## src/rtl/memory_access_if.sv

```systemverilog
// Shared RV32I types (riscv_pkg) and the MEM-stage data-memory bus interface.
// req/we/addr/be/wdata go toward memory; gnt/rvalid/rdata come back.
package riscv_pkg;
  localparam int XLEN = 32;

  typedef enum logic [5:0] {
    UNKNOWN, LUI, AUIPC, JAL, JALR,
    BEQ, BNE, BLT, BGE, BLTU, BGEU,
    LB, LH, LW, LBU, LHU, SB, SH, SW,
    ADDI, SLTI, SLTIU, XORI, ORI, ANDI, SLLI, SRLI, SRAI,
    ADD, SUB, SLL, SLT, SLTU, XOR, SRL, SRA, OR, AND,
    FENCE, ECALL, EBREAK
  } operation_e;

  typedef struct packed {
    logic [4:0]      addr;
    logic [XLEN-1:0] data;
    logic            valid;
  } rd_port_t;

  typedef enum logic [1:0] {
    MEM_IDLE,
    MEM_WAIT_GNT,
    MEM_WAIT_RVALID
  } mem_state_e;
endpackage

// Handshake: once req=1, we/addr/be/wdata stay stable until the cycle with
// gnt=1, which is the transfer. A granted load returns exactly one rvalid in a
// later cycle. At most one transaction is outstanding.
interface memory_access_if;
  logic                       dmem_req;
  logic                       dmem_we;
  logic [riscv_pkg::XLEN-1:0] dmem_addr;
  logic [3:0]                 dmem_be;
  logic [riscv_pkg::XLEN-1:0] dmem_wdata;
  logic                       dmem_gnt;
  logic                       dmem_rvalid;
  logic [riscv_pkg::XLEN-1:0] dmem_rdata;

  modport master (
    output dmem_req, dmem_we, dmem_addr, dmem_be, dmem_wdata,
    input  dmem_gnt, dmem_rvalid, dmem_rdata
  );

  modport slave (
    input  dmem_req, dmem_we, dmem_addr, dmem_be, dmem_wdata,
    output dmem_gnt, dmem_rvalid, dmem_rdata
  );
endinterface

```

## src/rtl/memory_access.sv

```systemverilog
// MEM stage of the RV32I pipeline: load/store on a req/gnt/rvalid port, MEM/WB register.
// Optional feature macro MEM_TIMEOUT_EN: abort a wait after TIMEOUT_CYCLES and pulse err_o.
module memory_access
  import riscv_pkg::*;
#(
  parameter int unsigned TIMEOUT_CYCLES = 16
) (
  input  logic                  clk_i,
  input  logic                  rst_i,
  input  logic                  flush_i,
  input  logic [XLEN-1:0]       pcM_i,
  input  logic [XLEN-1:0]       instrM_i,
  input  operation_e            operationM_i,
  input  rd_port_t              rdM_port_i,
  input  logic                  memM_wrt_ena_i,
  input  logic [XLEN-1:0]       memM_addr_i,
  input  logic [XLEN-1:0]       memM_wdata_i,
  memory_access_if.master       dmem,
  output logic                  stall_o,
  output logic                  misalign_o,
  output logic                  err_o,
  output logic [XLEN-1:0]       pcW_o,
  output logic [XLEN-1:0]       instrW_o,
  output operation_e            operationW_o,
  output rd_port_t              rdW_port_o,
  output mem_state_e            state_dbg_o
);

  mem_state_e      state_q;
  logic            is_load, is_store, misaligned, mem_go;
  logic [1:0]      size_c;
  logic [3:0]      be_c;
  logic [XLEN-1:0] wdata_c;

  operation_e      op_q;
  logic [XLEN-1:0] addr_q, wdata_q, pc_q, instr_q;
  logic [3:0]      be_q;
  logic [4:0]      rd_q;
  logic            we_q, drop_q;
  logic [XLEN-1:0] lane, load_data;
  logic            wait_exit, timeout_hit;

  assign state_dbg_o = state_q;

  // Decode of the instruction currently presented by execute.
  always_comb begin
    is_load  = 1'b0;
    is_store = 1'b0;
    size_c   = 2'd0;
    case (operationM_i)
      LB, LBU: begin is_load  = rdM_port_i.valid; size_c = 2'd0; end
      LH, LHU: begin is_load  = rdM_port_i.valid; size_c = 2'd1; end
      LW:      begin is_load  = rdM_port_i.valid; size_c = 2'd2; end
      SB:      begin is_store = memM_wrt_ena_i;   size_c = 2'd0; end
      SH:      begin is_store = memM_wrt_ena_i;   size_c = 2'd1; end
      SW:      begin is_store = memM_wrt_ena_i;   size_c = 2'd2; end
      default: ;
    endcase
    misaligned = ((size_c == 2'd1) && memM_addr_i[0]) ||
                 ((size_c == 2'd2) && (memM_addr_i[1:0] != 2'b00));
    mem_go     = (is_load || is_store) && !flush_i && !misaligned;
    case (size_c)
      2'd0:    begin be_c = 4'b0001 << memM_addr_i[1:0]; wdata_c = {4{memM_wdata_i[7:0]}}; end
      2'd1:    begin be_c = 4'b0011 << memM_addr_i[1:0]; wdata_c = {2{memM_wdata_i[15:0]}}; end
      default: begin be_c = 4'b1111;                     wdata_c = memM_wdata_i; end
    endcase
  end

  // Load lane extraction from the latched byte offset.
  always_comb begin
    lane = dmem.dmem_rdata >> {addr_q[1:0], 3'b000};
    case (op_q)
      LB:      load_data = {{24{lane[7]}}, lane[7:0]};
      LBU:     load_data = {24'h0, lane[7:0]};
      LH:      load_data = {{16{lane[15]}}, lane[15:0]};
      LHU:     load_data = {16'h0, lane[15:0]};
      default: load_data = lane;
    endcase
  end

  assign wait_exit = ((state_q == MEM_WAIT_GNT) && dmem.dmem_gnt) ||
                     ((state_q == MEM_WAIT_RVALID) && dmem.dmem_rvalid);

`ifdef MEM_TIMEOUT_EN
  localparam int CNT_W = $clog2(TIMEOUT_CYCLES + 1);
  logic [CNT_W-1:0] cnt_q;
  logic             err_q;

  assign timeout_hit = (state_q != MEM_IDLE) && !wait_exit &&
                       (cnt_q == CNT_W'(TIMEOUT_CYCLES - 1));
  assign err_o = err_q;

  always_ff @(posedge clk_i) begin
    if (rst_i) begin
      cnt_q <= '0;
      err_q <= 1'b0;
    end else begin
      err_q <= timeout_hit;
      if ((state_q == MEM_IDLE) || wait_exit || timeout_hit) cnt_q <= '0;
      else                                                   cnt_q <= cnt_q + 1'b1;
    end
  end
`else
  assign timeout_hit = 1'b0;
  assign err_o       = 1'b0;
`endif

  // Bus drive: live values from execute in IDLE, latched copies while waiting for gnt.
  always_comb begin
    dmem.dmem_req   = 1'b0;
    dmem.dmem_we    = 1'b0;
    dmem.dmem_addr  = '0;
    dmem.dmem_be    = 4'b0000;
    dmem.dmem_wdata = '0;
    if (!rst_i) begin
      if ((state_q == MEM_IDLE) && mem_go) begin
        dmem.dmem_req   = 1'b1;
        dmem.dmem_we    = is_store;
        dmem.dmem_addr  = {memM_addr_i[XLEN-1:2], 2'b00};
        dmem.dmem_be    = be_c;
        dmem.dmem_wdata = wdata_c;
      end else if (state_q == MEM_WAIT_GNT) begin
        dmem.dmem_req   = 1'b1;
        dmem.dmem_we    = we_q;
        dmem.dmem_addr  = {addr_q[XLEN-1:2], 2'b00};
        dmem.dmem_be    = be_q;
        dmem.dmem_wdata = wdata_q;
      end
    end
  end

  // Stall drops in the completion (or abort) cycle so upstream advances with the result.
  always_comb begin
    stall_o = 1'b0;
    if (!rst_i) begin
      case (state_q)
        MEM_IDLE:        stall_o = mem_go && !(is_store && dmem.dmem_gnt);
        MEM_WAIT_GNT:    stall_o = !(we_q && dmem.dmem_gnt) && !timeout_hit;
        MEM_WAIT_RVALID: stall_o = !dmem.dmem_rvalid && !timeout_hit;
        default:         stall_o = 1'b0;
      endcase
    end
  end

  always_ff @(posedge clk_i) begin
    if (rst_i) begin
      state_q      <= MEM_IDLE;
      op_q         <= UNKNOWN;
      addr_q       <= '0;
      wdata_q      <= '0;
      pc_q         <= '0;
      instr_q      <= '0;
      be_q         <= 4'b0000;
      rd_q         <= '0;
      we_q         <= 1'b0;
      drop_q       <= 1'b0;
      misalign_o   <= 1'b0;
      pcW_o        <= '0;
      instrW_o     <= '0;
      operationW_o <= UNKNOWN;
      rdW_port_o   <= '0;
    end else begin
      misalign_o   <= 1'b0;
      pcW_o        <= '0;
      instrW_o     <= '0;
      operationW_o <= UNKNOWN;
      rdW_port_o   <= '0;
      case (state_q)
        MEM_IDLE: begin
          if (flush_i) begin
            // squashed: bubble
          end else if ((is_load || is_store) && misaligned) begin
            misalign_o   <= 1'b1;
            pcW_o        <= pcM_i;
            instrW_o     <= instrM_i;
            operationW_o <= operationM_i;
          end else if (mem_go) begin
            op_q    <= operationM_i;
            addr_q  <= memM_addr_i;
            wdata_q <= wdata_c;
            be_q    <= be_c;
            we_q    <= is_store;
            rd_q    <= rdM_port_i.addr;
            pc_q    <= pcM_i;
            instr_q <= instrM_i;
            drop_q  <= 1'b0;
            if (is_store && dmem.dmem_gnt) begin
              pcW_o        <= pcM_i;
              instrW_o     <= instrM_i;
              operationW_o <= operationM_i;
            end else if (dmem.dmem_gnt) begin
              state_q <= MEM_WAIT_RVALID;
            end else begin
              state_q <= MEM_WAIT_GNT;
            end
          end else begin
            rdW_port_o   <= rdM_port_i;
            pcW_o        <= pcM_i;
            instrW_o     <= instrM_i;
            operationW_o <= operationM_i;
          end
        end
        MEM_WAIT_GNT: begin
          if (flush_i) drop_q <= 1'b1;
          if (dmem.dmem_gnt) begin
            if (we_q) begin
              state_q      <= MEM_IDLE;
              drop_q       <= 1'b0;
              pcW_o        <= pc_q;
              instrW_o     <= instr_q;
              operationW_o <= op_q;
            end else begin
              state_q <= MEM_WAIT_RVALID;
            end
          end else if (timeout_hit) begin
            state_q <= MEM_IDLE;
            drop_q  <= 1'b0;
          end
        end
        MEM_WAIT_RVALID: begin
          if (flush_i) drop_q <= 1'b1;
          if (dmem.dmem_rvalid) begin
            state_q      <= MEM_IDLE;
            drop_q       <= 1'b0;
            rdW_port_o   <= '{addr: rd_q, data: load_data, valid: !drop_q && !flush_i};
            pcW_o        <= pc_q;
            instrW_o     <= instr_q;
            operationW_o <= op_q;
          end else if (timeout_hit) begin
            state_q <= MEM_IDLE;
            drop_q  <= 1'b0;
          end
        end
        default: state_q <= MEM_IDLE;
      endcase
    end
  end

endmodule

```

## src/flat_wrapper.sv

```systemverilog
// flat-port wrapper written by rule: the top's interface ports become plain ports
module memory_access_flat import riscv_pkg::*;
#(
  parameter int unsigned TIMEOUT_CYCLES = 16
)
  (clk_i, rst_i, flush_i, pcM_i, instrM_i, operationM_i, rdM_port_i, memM_wrt_ena_i, memM_addr_i, memM_wdata_i, stall_o, misalign_o, err_o, pcW_o, instrW_o, operationW_o, rdW_port_o, state_dbg_o, dmem_dmem_req, dmem_dmem_we, dmem_dmem_addr, dmem_dmem_be, dmem_dmem_wdata, dmem_dmem_gnt, dmem_dmem_rvalid, dmem_dmem_rdata);
  memory_access_if dmem_i ();
  input  logic clk_i;
  input  logic rst_i;
  input  logic flush_i;
  input  logic [XLEN-1:0] pcM_i;
  input  logic [XLEN-1:0] instrM_i;
  input  operation_e operationM_i;
  input  rd_port_t rdM_port_i;
  input  logic memM_wrt_ena_i;
  input  logic [XLEN-1:0] memM_addr_i;
  input  logic [XLEN-1:0] memM_wdata_i;
  output logic stall_o;
  output logic misalign_o;
  output logic err_o;
  output logic [XLEN-1:0] pcW_o;
  output logic [XLEN-1:0] instrW_o;
  output operation_e operationW_o;
  output rd_port_t rdW_port_o;
  output mem_state_e state_dbg_o;
  output wire logic [$bits(dmem_i.dmem_req)-1:0] dmem_dmem_req;
  output wire logic [$bits(dmem_i.dmem_we)-1:0] dmem_dmem_we;
  output wire logic [$bits(dmem_i.dmem_addr)-1:0] dmem_dmem_addr;
  output wire logic [$bits(dmem_i.dmem_be)-1:0] dmem_dmem_be;
  output wire logic [$bits(dmem_i.dmem_wdata)-1:0] dmem_dmem_wdata;
  input wire logic [$bits(dmem_i.dmem_gnt)-1:0] dmem_dmem_gnt;
  input wire logic [$bits(dmem_i.dmem_rvalid)-1:0] dmem_dmem_rvalid;
  input wire logic [$bits(dmem_i.dmem_rdata)-1:0] dmem_dmem_rdata;
  assign dmem_dmem_req = dmem_i.dmem_req;
  assign dmem_dmem_we = dmem_i.dmem_we;
  assign dmem_dmem_addr = dmem_i.dmem_addr;
  assign dmem_dmem_be = dmem_i.dmem_be;
  assign dmem_dmem_wdata = dmem_i.dmem_wdata;
  assign dmem_i.dmem_gnt = dmem_dmem_gnt;
  assign dmem_i.dmem_rvalid = dmem_dmem_rvalid;
  assign dmem_i.dmem_rdata = dmem_dmem_rdata;
  memory_access #(.TIMEOUT_CYCLES(TIMEOUT_CYCLES)) u_core (.clk_i(clk_i), .rst_i(rst_i), .flush_i(flush_i), .pcM_i(pcM_i), .instrM_i(instrM_i), .operationM_i(operationM_i), .rdM_port_i(rdM_port_i), .memM_wrt_ena_i(memM_wrt_ena_i), .memM_addr_i(memM_addr_i), .memM_wdata_i(memM_wdata_i), .dmem(dmem_i), .stall_o(stall_o), .misalign_o(misalign_o), .err_o(err_o), .pcW_o(pcW_o), .instrW_o(instrW_o), .operationW_o(operationW_o), .rdW_port_o(rdW_port_o), .state_dbg_o(state_dbg_o));
endmodule
```

## config.mk

```make
export PLATFORM = ihp-sg13g2
export DESIGN_NAME = memory_access_flat
export DESIGN_NICKNAME = d
export VERILOG_FILES = /design/src/rtl/memory_access_if.sv /design/src/rtl/memory_access.sv /design/src/flat_wrapper.sv
export SDC_FILE = /design/constraint.sdc
export NUM_CORES = 1
export LEC_CHECK = 0
export ABC_CLOCK_PERIOD_IN_PS = 2900
export BUFFER_PORTS_ARGS = -buffer_cell sg13g2_buf_1
export CAP_MARGIN = 20
export CELL_PAD_IN_SITES_DETAIL_PLACEMENT = 1
export CELL_PAD_IN_SITES_GLOBAL_PLACEMENT = 1
export CORE_MARGIN = 20
export CORE_UTILIZATION = 45
export DETAILED_ROUTE_END_ITERATION = 8
export GPL_TIMING_DRIVEN = 1
export PLACE_DENSITY_LB_ADDON = 0.1
export SETUP_SLACK_MARGIN = 0.2
export SKIP_LAST_GASP = 1
export SYNTH_ARGS = -nofsm -noshare
export SYNTH_HDL_FRONTEND = slang
export SYNTH_SLANG_ARGS = --single-unit
```

## constraint.sdc

```tcl
create_clock -name clk_i -period 2.9 [get_ports clk_i]
set_input_delay 0.435 -clock clk_i [delete_from_list [all_inputs] [get_ports clk_i]]
set_output_delay 0.435 -clock clk_i [all_outputs]
set_load 0.03 [all_outputs]
```

==> flow_summary.ini, run 1 <==
[route]
wl_metal2_mm = 32.43
routed_wirelength_mm = 60.18
metal4_length_mm = 1.053
via_per_inst = 5.297
dr_wl_metal3_mm = 26.70
drtPass1Iterations = 4
wl_per_cell_um = 27.71
drc = 0
via_count = 11505
ant_nets = 0
drtIter0Drc = 509

[layout]
final_layout_size_suffix_gt1_frac = 0.02624
areaGrowthSynthToFinish_pct = 25.78
fin_area_mm2 = 0.02910
diodes = 0
finalCoreUtilization = 0.5758
fillers = 3605
nets = 2384

[synth]
postSynthCellCount = 1454
syn_area_mm2 = 0.02313
ys_types = 33
ys_seq_area_frac = 0.5422
avgSynthCellArea_um2 = 15.91
ys_warn_count = 1
ys_seq_elements = 256

[timing]
setup_violations = 0
fin_skew_ps = 8.885
slew_viol_final = 0
tightest_slew_ps = 348.6
min_period_over_period = 0.8687
rsz0062_at_grt = false
fin_setup_tns_ps = 0
relSlewSlack = 0.8610
hold_viol_final = 0
finalCriticalPeriod_ps = 2519
drv_fanout = 0
fmax_ghz = 0.3969

[global_routing]
grt_pass1_wl_mm = 90.68
grt_max_degree = 9
grt-ovfl-total = 0
grtUsageTotal = 0.1087
antenna_found_initial = 0
grt_pass1_vias = 12425

[power_and_ir_drop]
power.internal_w = 0.006875
p_per_area_mw_per_mm2 = 283.7
ir_drop_uv = 6547
power_frac_seq = 0.596
pwr-share-comb = 0.058
power_leakage_nw = 1243
switching_power_w = 0.001377
clock_power_share = 0.346
p_sw_frac = 0.1669

[setup_path]
critPathCaptureType = output pin
crit_path_start_kind = input port
crit_fanout = 8
path_class = input port to output pin
arrival_ps = 2080
crit_required_ps = 2470

[placement]
dpl.hpwl_mm = 49.82
routabilityCongestion = 0.6037
portBuffers = 389
place_area_mm2 = 0.02742

[cts]
cts_buffers = 41
clk_latency_ps = 300
htree_levels = 3
cts.reportedPaths.clkPinSlew_ps = 20
clk_path_buf_depth = 3
clock_sinks = 256
cts_tree = built
clockRootBuffer = buf_8
ctsHoldBuffers = 0

[min_path]
hp-class = register to register

[floorplan]
ios = 393
fp-row-count = 59
die_h_um = 266.7
die_x_um = 266.7
die-area_mm2 = 0.07114
initial_core_util = 0.4578
core_area_mm2 = 0.05053
n_tap_cell = 0

[job]
drv_cap = 0

[status]
status = finished clean
-- cells by family (layout without fill, tap and decap cells) --
| kind of cell | after synthesis | count (layout) | share of synthesized area |
|---|---|---|---|
| compound gates | 362 | 362 | 0.1484 |
| buf+inv | 201 | 662 | 0.08605 |
| mux | 20 | 20 | 0.01577 |
| other cells | 2 | 259 | 0.0006275 |
| simple gates | 611 | 611 | 0.2057 |
| xor+xnor | 2 | 2 | 0.001255 |
| flops | 256 | 256 | 0.5422 |
-- per-layer routing --
metal	share of wire	track usage
Metal2	0.54	0.2703
Metal3	0.44	0.1731
Metal4	0.017	0.001445
Metal5	0	0
-- Yosys cell counts --
| cell | instances | area share |
|---|---|---|
| nor2b_1 | 20 | 0.0078 |
| a22oi_1 | 25 | 0.012 |
| nand3_1 | 35 | 0.014 |
| buf_2 | 18 | 0.0071 |
| and2_1 | 15 | 0.0059 |
| tielo | 1 | 0.00031 |
| nor2b_2 | 1 | 0.00055 |
| nand2_2 | 2 | 0.00094 |
| nor3_1 | 12 | 0.0047 |
| mux2_2 | 1 | 0.00086 |
| buf_4 | 10 | 0.0063 |
| nand2_1 | 447 | 0.14 |
| a221oi_1 | 10 | 0.0063 |
| dfrbpq_1 | 256 | 0.54 |
| buf_1 | 64 | 0.020 |
| and4_1 | 1 | 0.00063 |
| xor2_1 | 2 | 0.0013 |
| buf_16 | 7 | 0.014 |
| a21o_1 | 14 | 0.0077 |
| nand3b_1 | 10 | 0.0055 |
| nor4_1 | 2 | 0.00094 |
| mux2_1 | 19 | 0.015 |
| inv_1 | 83 | 0.020 |
| tiehi | 1 | 0.00031 |
| nor2_2 | 1 | 0.00047 |
| o21ai_1 | 110 | 0.043 |
| buf_8 | 19 | 0.019 |
| and3_1 | 9 | 0.0049 |
| or2_1 | 3 | 0.0012 |
| nor2_1 | 39 | 0.012 |
| a21oi_1 | 203 | 0.080 |
| nand4_1 | 5 | 0.0024 |
| nand2b_1 | 9 | 0.0035 |
-- power by group through the flow --
stage          Combinational, W  Sequential, W  Clock, W
2_1_floorplan          0.000245        0.00501         0
3_3_place_gp           0.000461        0.00496         0
3_5_place_dp           0.000469        0.00496         0
4_1_cts                0.000474        0.00492   0.00288
5_1_grt                0.000531        0.00492   0.00301
6_report               0.000479        0.00492   0.00286
-- stage by stage --
| stage | std cells | total power [W] | worst slack (ps) | hold slack, ps |
|---|---|---|---|---|
| after detailed placement | 2130 | 0.005427 | 332.6 | 277.3 |
| after CTS | 2171 | 0.008276 | 343.3 | 280.8 |
| after floorplan | 1711 | 0.005258 | 751.4 | 262.2 |
| after global placement | 2130 | 0.005416 | 403.8 | 268.7 |
| after global routing | 2172 | 0.008467 | 223.9 | 289.8 |
| final | 2172 | 0.008253 | 380.7 | 281.2 |
-- layout make-up --
| class | count | area [um2] | share of cell area |
|---|---|---|---|
| multi-input combinational | 995 | 8589 | 0.2952 |
| inverter | 83 | 451.8 | 0.01553 |
| tie | 259 | 1880 | 0.06460 |
| clock buffer | 41 | 1664 | 0.05718 |
| timing repair buffer | 538 | 3970 | 0.1364 |
| sequential | 256 | 12540 | 0.4310 |
-- critical path: stages --
cell      delay [ps]
buf_1            150
a21o_1           150
nand4_1          180
a221oi_1         230
buf_1            160
nand3_1          200
buf_1            170
a21o_1           160
nand2_1           70
buf_1            170
-- repair_timing --
action / 4_1_cts / 5_1_grt
setup endpoints to repair: 0 / 22
resized for setup: 0 / 3
setup buffers: 0 / 1
-- final timing paths --
check                        startpoint                   to  slack [ps]  depth (start not counted)
setup / recovery        operationM_i[0]  dmem_dmem_wdata[28]         380                         10
hold / removal          u_core.pc_q[16]     u_core.pcW_o[16]         280                          2
setup reg to reg  u_core.state_dbg_o[0]    u_core.instr_q[3]         860                         10
hold reg to reg         u_core.pc_q[16]     u_core.pcW_o[16]         280                          2
-- state kept, by name (all words and copies together) (netlist names), 5 cells and up --
register	count
u_core.rdW_port_o	38
u_core.addr_q	32
u_core.instrW_o	32
u_core.instr_q	32
u_core.pcW_o	32
u_core.pc_q	32
u_core.wdata_q	32
u_core.op_q	6
u_core.operationW_o	6
u_core.rd_q	5
-- cells in the final DEF (no fill, tap or decap), types with 25 or more instances in the layout --
master / netlist / routed
buf_1: 64 / 529
nand2_1: 447 / 447
dfrbpq_1: 256 / 256
tiehi: 1 / 256
a21oi_1: 203 / 203
o21ai_1: 110 / 110
inv_1: 83 / 83
nor2_1: 39 / 38
nand3_1: 35 / 35
buf_16: 7 / 32
a22oi_1: 25 / 25
(Power assumes the default switching activity.)
==> inputs of run 2 (changes only) <==
--- a/config.mk
+++ b/config.mk
@@ -5,13 +5,13 @@
 export SDC_FILE = /design/constraint.sdc
 export NUM_CORES = 1
 export LEC_CHECK = 0
-export ABC_CLOCK_PERIOD_IN_PS = 2900
+export ABC_CLOCK_PERIOD_IN_PS = 2200
 export BUFFER_PORTS_ARGS = -buffer_cell sg13g2_buf_1
 export CAP_MARGIN = 20
 export CELL_PAD_IN_SITES_DETAIL_PLACEMENT = 1
 export CELL_PAD_IN_SITES_GLOBAL_PLACEMENT = 1
 export CORE_MARGIN = 20
-export CORE_UTILIZATION = 45
+export CORE_UTILIZATION = 37
 export DETAILED_ROUTE_END_ITERATION = 8
 export GPL_TIMING_DRIVEN = 1
 export PLACE_DENSITY_LB_ADDON = 0.1
==> constraint.sdc (replaced) <==
create_clock -name clk_i -period 2.2 [get_ports clk_i]
set_input_delay 0.33 -clock clk_i [delete_from_list [all_inputs] [get_ports clk_i]]
set_output_delay 0.33 -clock clk_i [all_outputs]
set_load 0.03 [all_outputs]
==> flow_summary.ini, run 2 (synthesis results as in run 1) <==
[timing]
min_period_over_period = 0.8903
fin_skew_ps = 13.11
fin_ws_ps = 241.4
fin_setup_tns_ps = 0
slew_viol_final = 0
fmax_ghz = 0.5106
setup_violations = 0
finalCriticalPeriod_ps = 1959
relSlewSlack = 0.8680
tightest_slew_ps = 330.9
hold_viol_final = 0
rsz0062_at_grt = true
drv_fanout = 0

[floorplan]
die_x_um = 290.0
n_tap_cell = 0
fp-row-count = 65
core_area_mm2 = 0.06133
die-area_mm2 = 0.08412
initial_core_util = 0.3772
die_h_um = 290.0
ios = 393

[cts]
clockRootBuffer = buf_8
ctsHoldBuffers = 0
cts_buffers = 41
cts_tree = built
clock_sinks = 256
cts.reportedPaths.clkPinSlew_ps = 30
clk_path_buf_depth = 3
htree_levels = 3
clk_latency_ps = 300

[layout]
largest-register = u_core.rdW_port_o
finalCoreUtilization = 0.5123
nets = 2472
final_common_cell = buf_1
fin_area_mm2 = 0.03142
diodes = 0
fillers = 4309
areaGrowthSynthToFinish_pct = 35.81
final_layout_size_suffix_gt1_frac = 0.1190
mostFrequentLayoutCells = buf_1, nand2_1, dfrbpq_1, tiehi, a21oi_1
largest_reg_flops = 38

[power_and_ir_drop]
power_leakage_nw = 1829
p_per_area_mw_per_mm2 = 348.8
ir_drop_uv = 23290

[setup_path]
crit_fanout = 7
critPathCaptureType = register
crit_required_ps = 2360
path_class = input port to register
path_cells = buf_16 > nor2b_2 > nand4_1 > a221oi_1 > buf_2 > nand3_1 > buf_4 > buf_2 > a21o_1 > buf_1 > buf_1 > buf_1 > buf_1 > buf_1 > buf_1 > buf_1 > buf_1 > buf_1 > o21ai_1
crit_path_start_kind = input port
crit_slowest_cell = a221oi_1
cpMostUsedCell = buf_1
arrival_ps = 2120
max_stage_delay_ps = 220

[placement]
routabilityCongestion = 0.5744
dp_slack_ps = -74.08
portBuffers = 389
place_area_mm2 = 0.02784
dpl.hpwl_mm = 51.20

[route]
routed_wirelength_mm = 63.31
via_count = 11655
drtPass1Iterations = 4
dr_wl_metal3_mm = 27.56
wl_per_cell_um = 28.01
drtIter0Drc = 525
wl_metal2_mm = 34.66
metal4_length_mm = 1.094
ant_nets = 0
drc = 0
via_per_inst = 5.157

[global_routing]
grt_pass1_vias = 12563
grt_pass1_wl_mm = 92.80
grt-ovfl-total = 0
grt_max_degree = 9
grtUsageTotal = 0.09466
antenna_found_initial = 0

[status]
status = finished clean

[job]
drv_cap = 0

[min_path]
hp-class = input port to register
==> run 2: routing by layer <==
metal	global-route usage	part of all wire	up-vias
Metal1	-	-	6336
Metal3	0.1513	0.44	121
Metal2	0.2341	0.55	5198
Metal5	0	0	-
Metal4	0.001829	0.017	0
==> run 2: path summary, 6_finish.rpt <==
| kind | from | to | slack [ps] | depth (start not counted) |
|---|---|---|---|---|
| hold / removal | rdM_port_i[22] | u_core.rdW_port_o[22] | 210 | 3 |
| hold reg to reg | u_core.instr_q[29] | u_core.instrW_o[29] | 280 | 2 |
| setup reg to reg | u_core.state_dbg_o[1] | u_core.wdata_q[30] | 290 | 16 |
| setup / recovery | rdM_port_i[0] | u_core.wdata_q[30] | 240 | 19 |
==> run 2: where the power goes <==
part	internal, W	switching (W)	total [W]
Combinational	0.000245	0.000454	0.000700
Sequential	0.00646	0.0000266	0.00648
Clock	0.00241	0.00136	0.00377
Total	0.00911	0.00184	0.0110
==> run 2: metrics by stage <==
stage	hold WS, ps	instances	total power, W
2_1_floorplan	262.2	1711	0.006931
3_3_place_gp	270.3	2163	0.007162
3_5_place_dp	276.5	2164	0.007171
4_1_cts	177.0	2222	0.01098
5_1_grt	176.5	2260	0.01127
6_report	211.5	2260	0.01096
==> run 2: cell type report <==
type / count / area, um2 / area share
clock buffers: 41 / 1664 / 0.05296
inverters: 83 / 453.6 / 0.01444
multi-input cells: 995 / 9048 / 0.2880
flip-flops and latches: 256 / 12540 / 0.3992
tie cells: 259 / 1880 / 0.05983
repair buffers: 626 / 5830 / 0.1856
==> run 2: what timing repair did <==
action | 4_1_cts | 5_1_grt
gates resized for setup | 120 | 175
endpoints found under the hold margin | 0 | 0
endpoints found under the setup margin | 69 | 120
pin swaps | 8 | 31
setup buffers | 17 | 38
==> run 2: worst max-delay path, delay by kind of cell <==
| family | cells | cell delay, ps |
|---|---|---|
| simple gates | 3 | 340 |
| compound gates | 3 | 390 |
| buf+inv | 13 | 1040 |
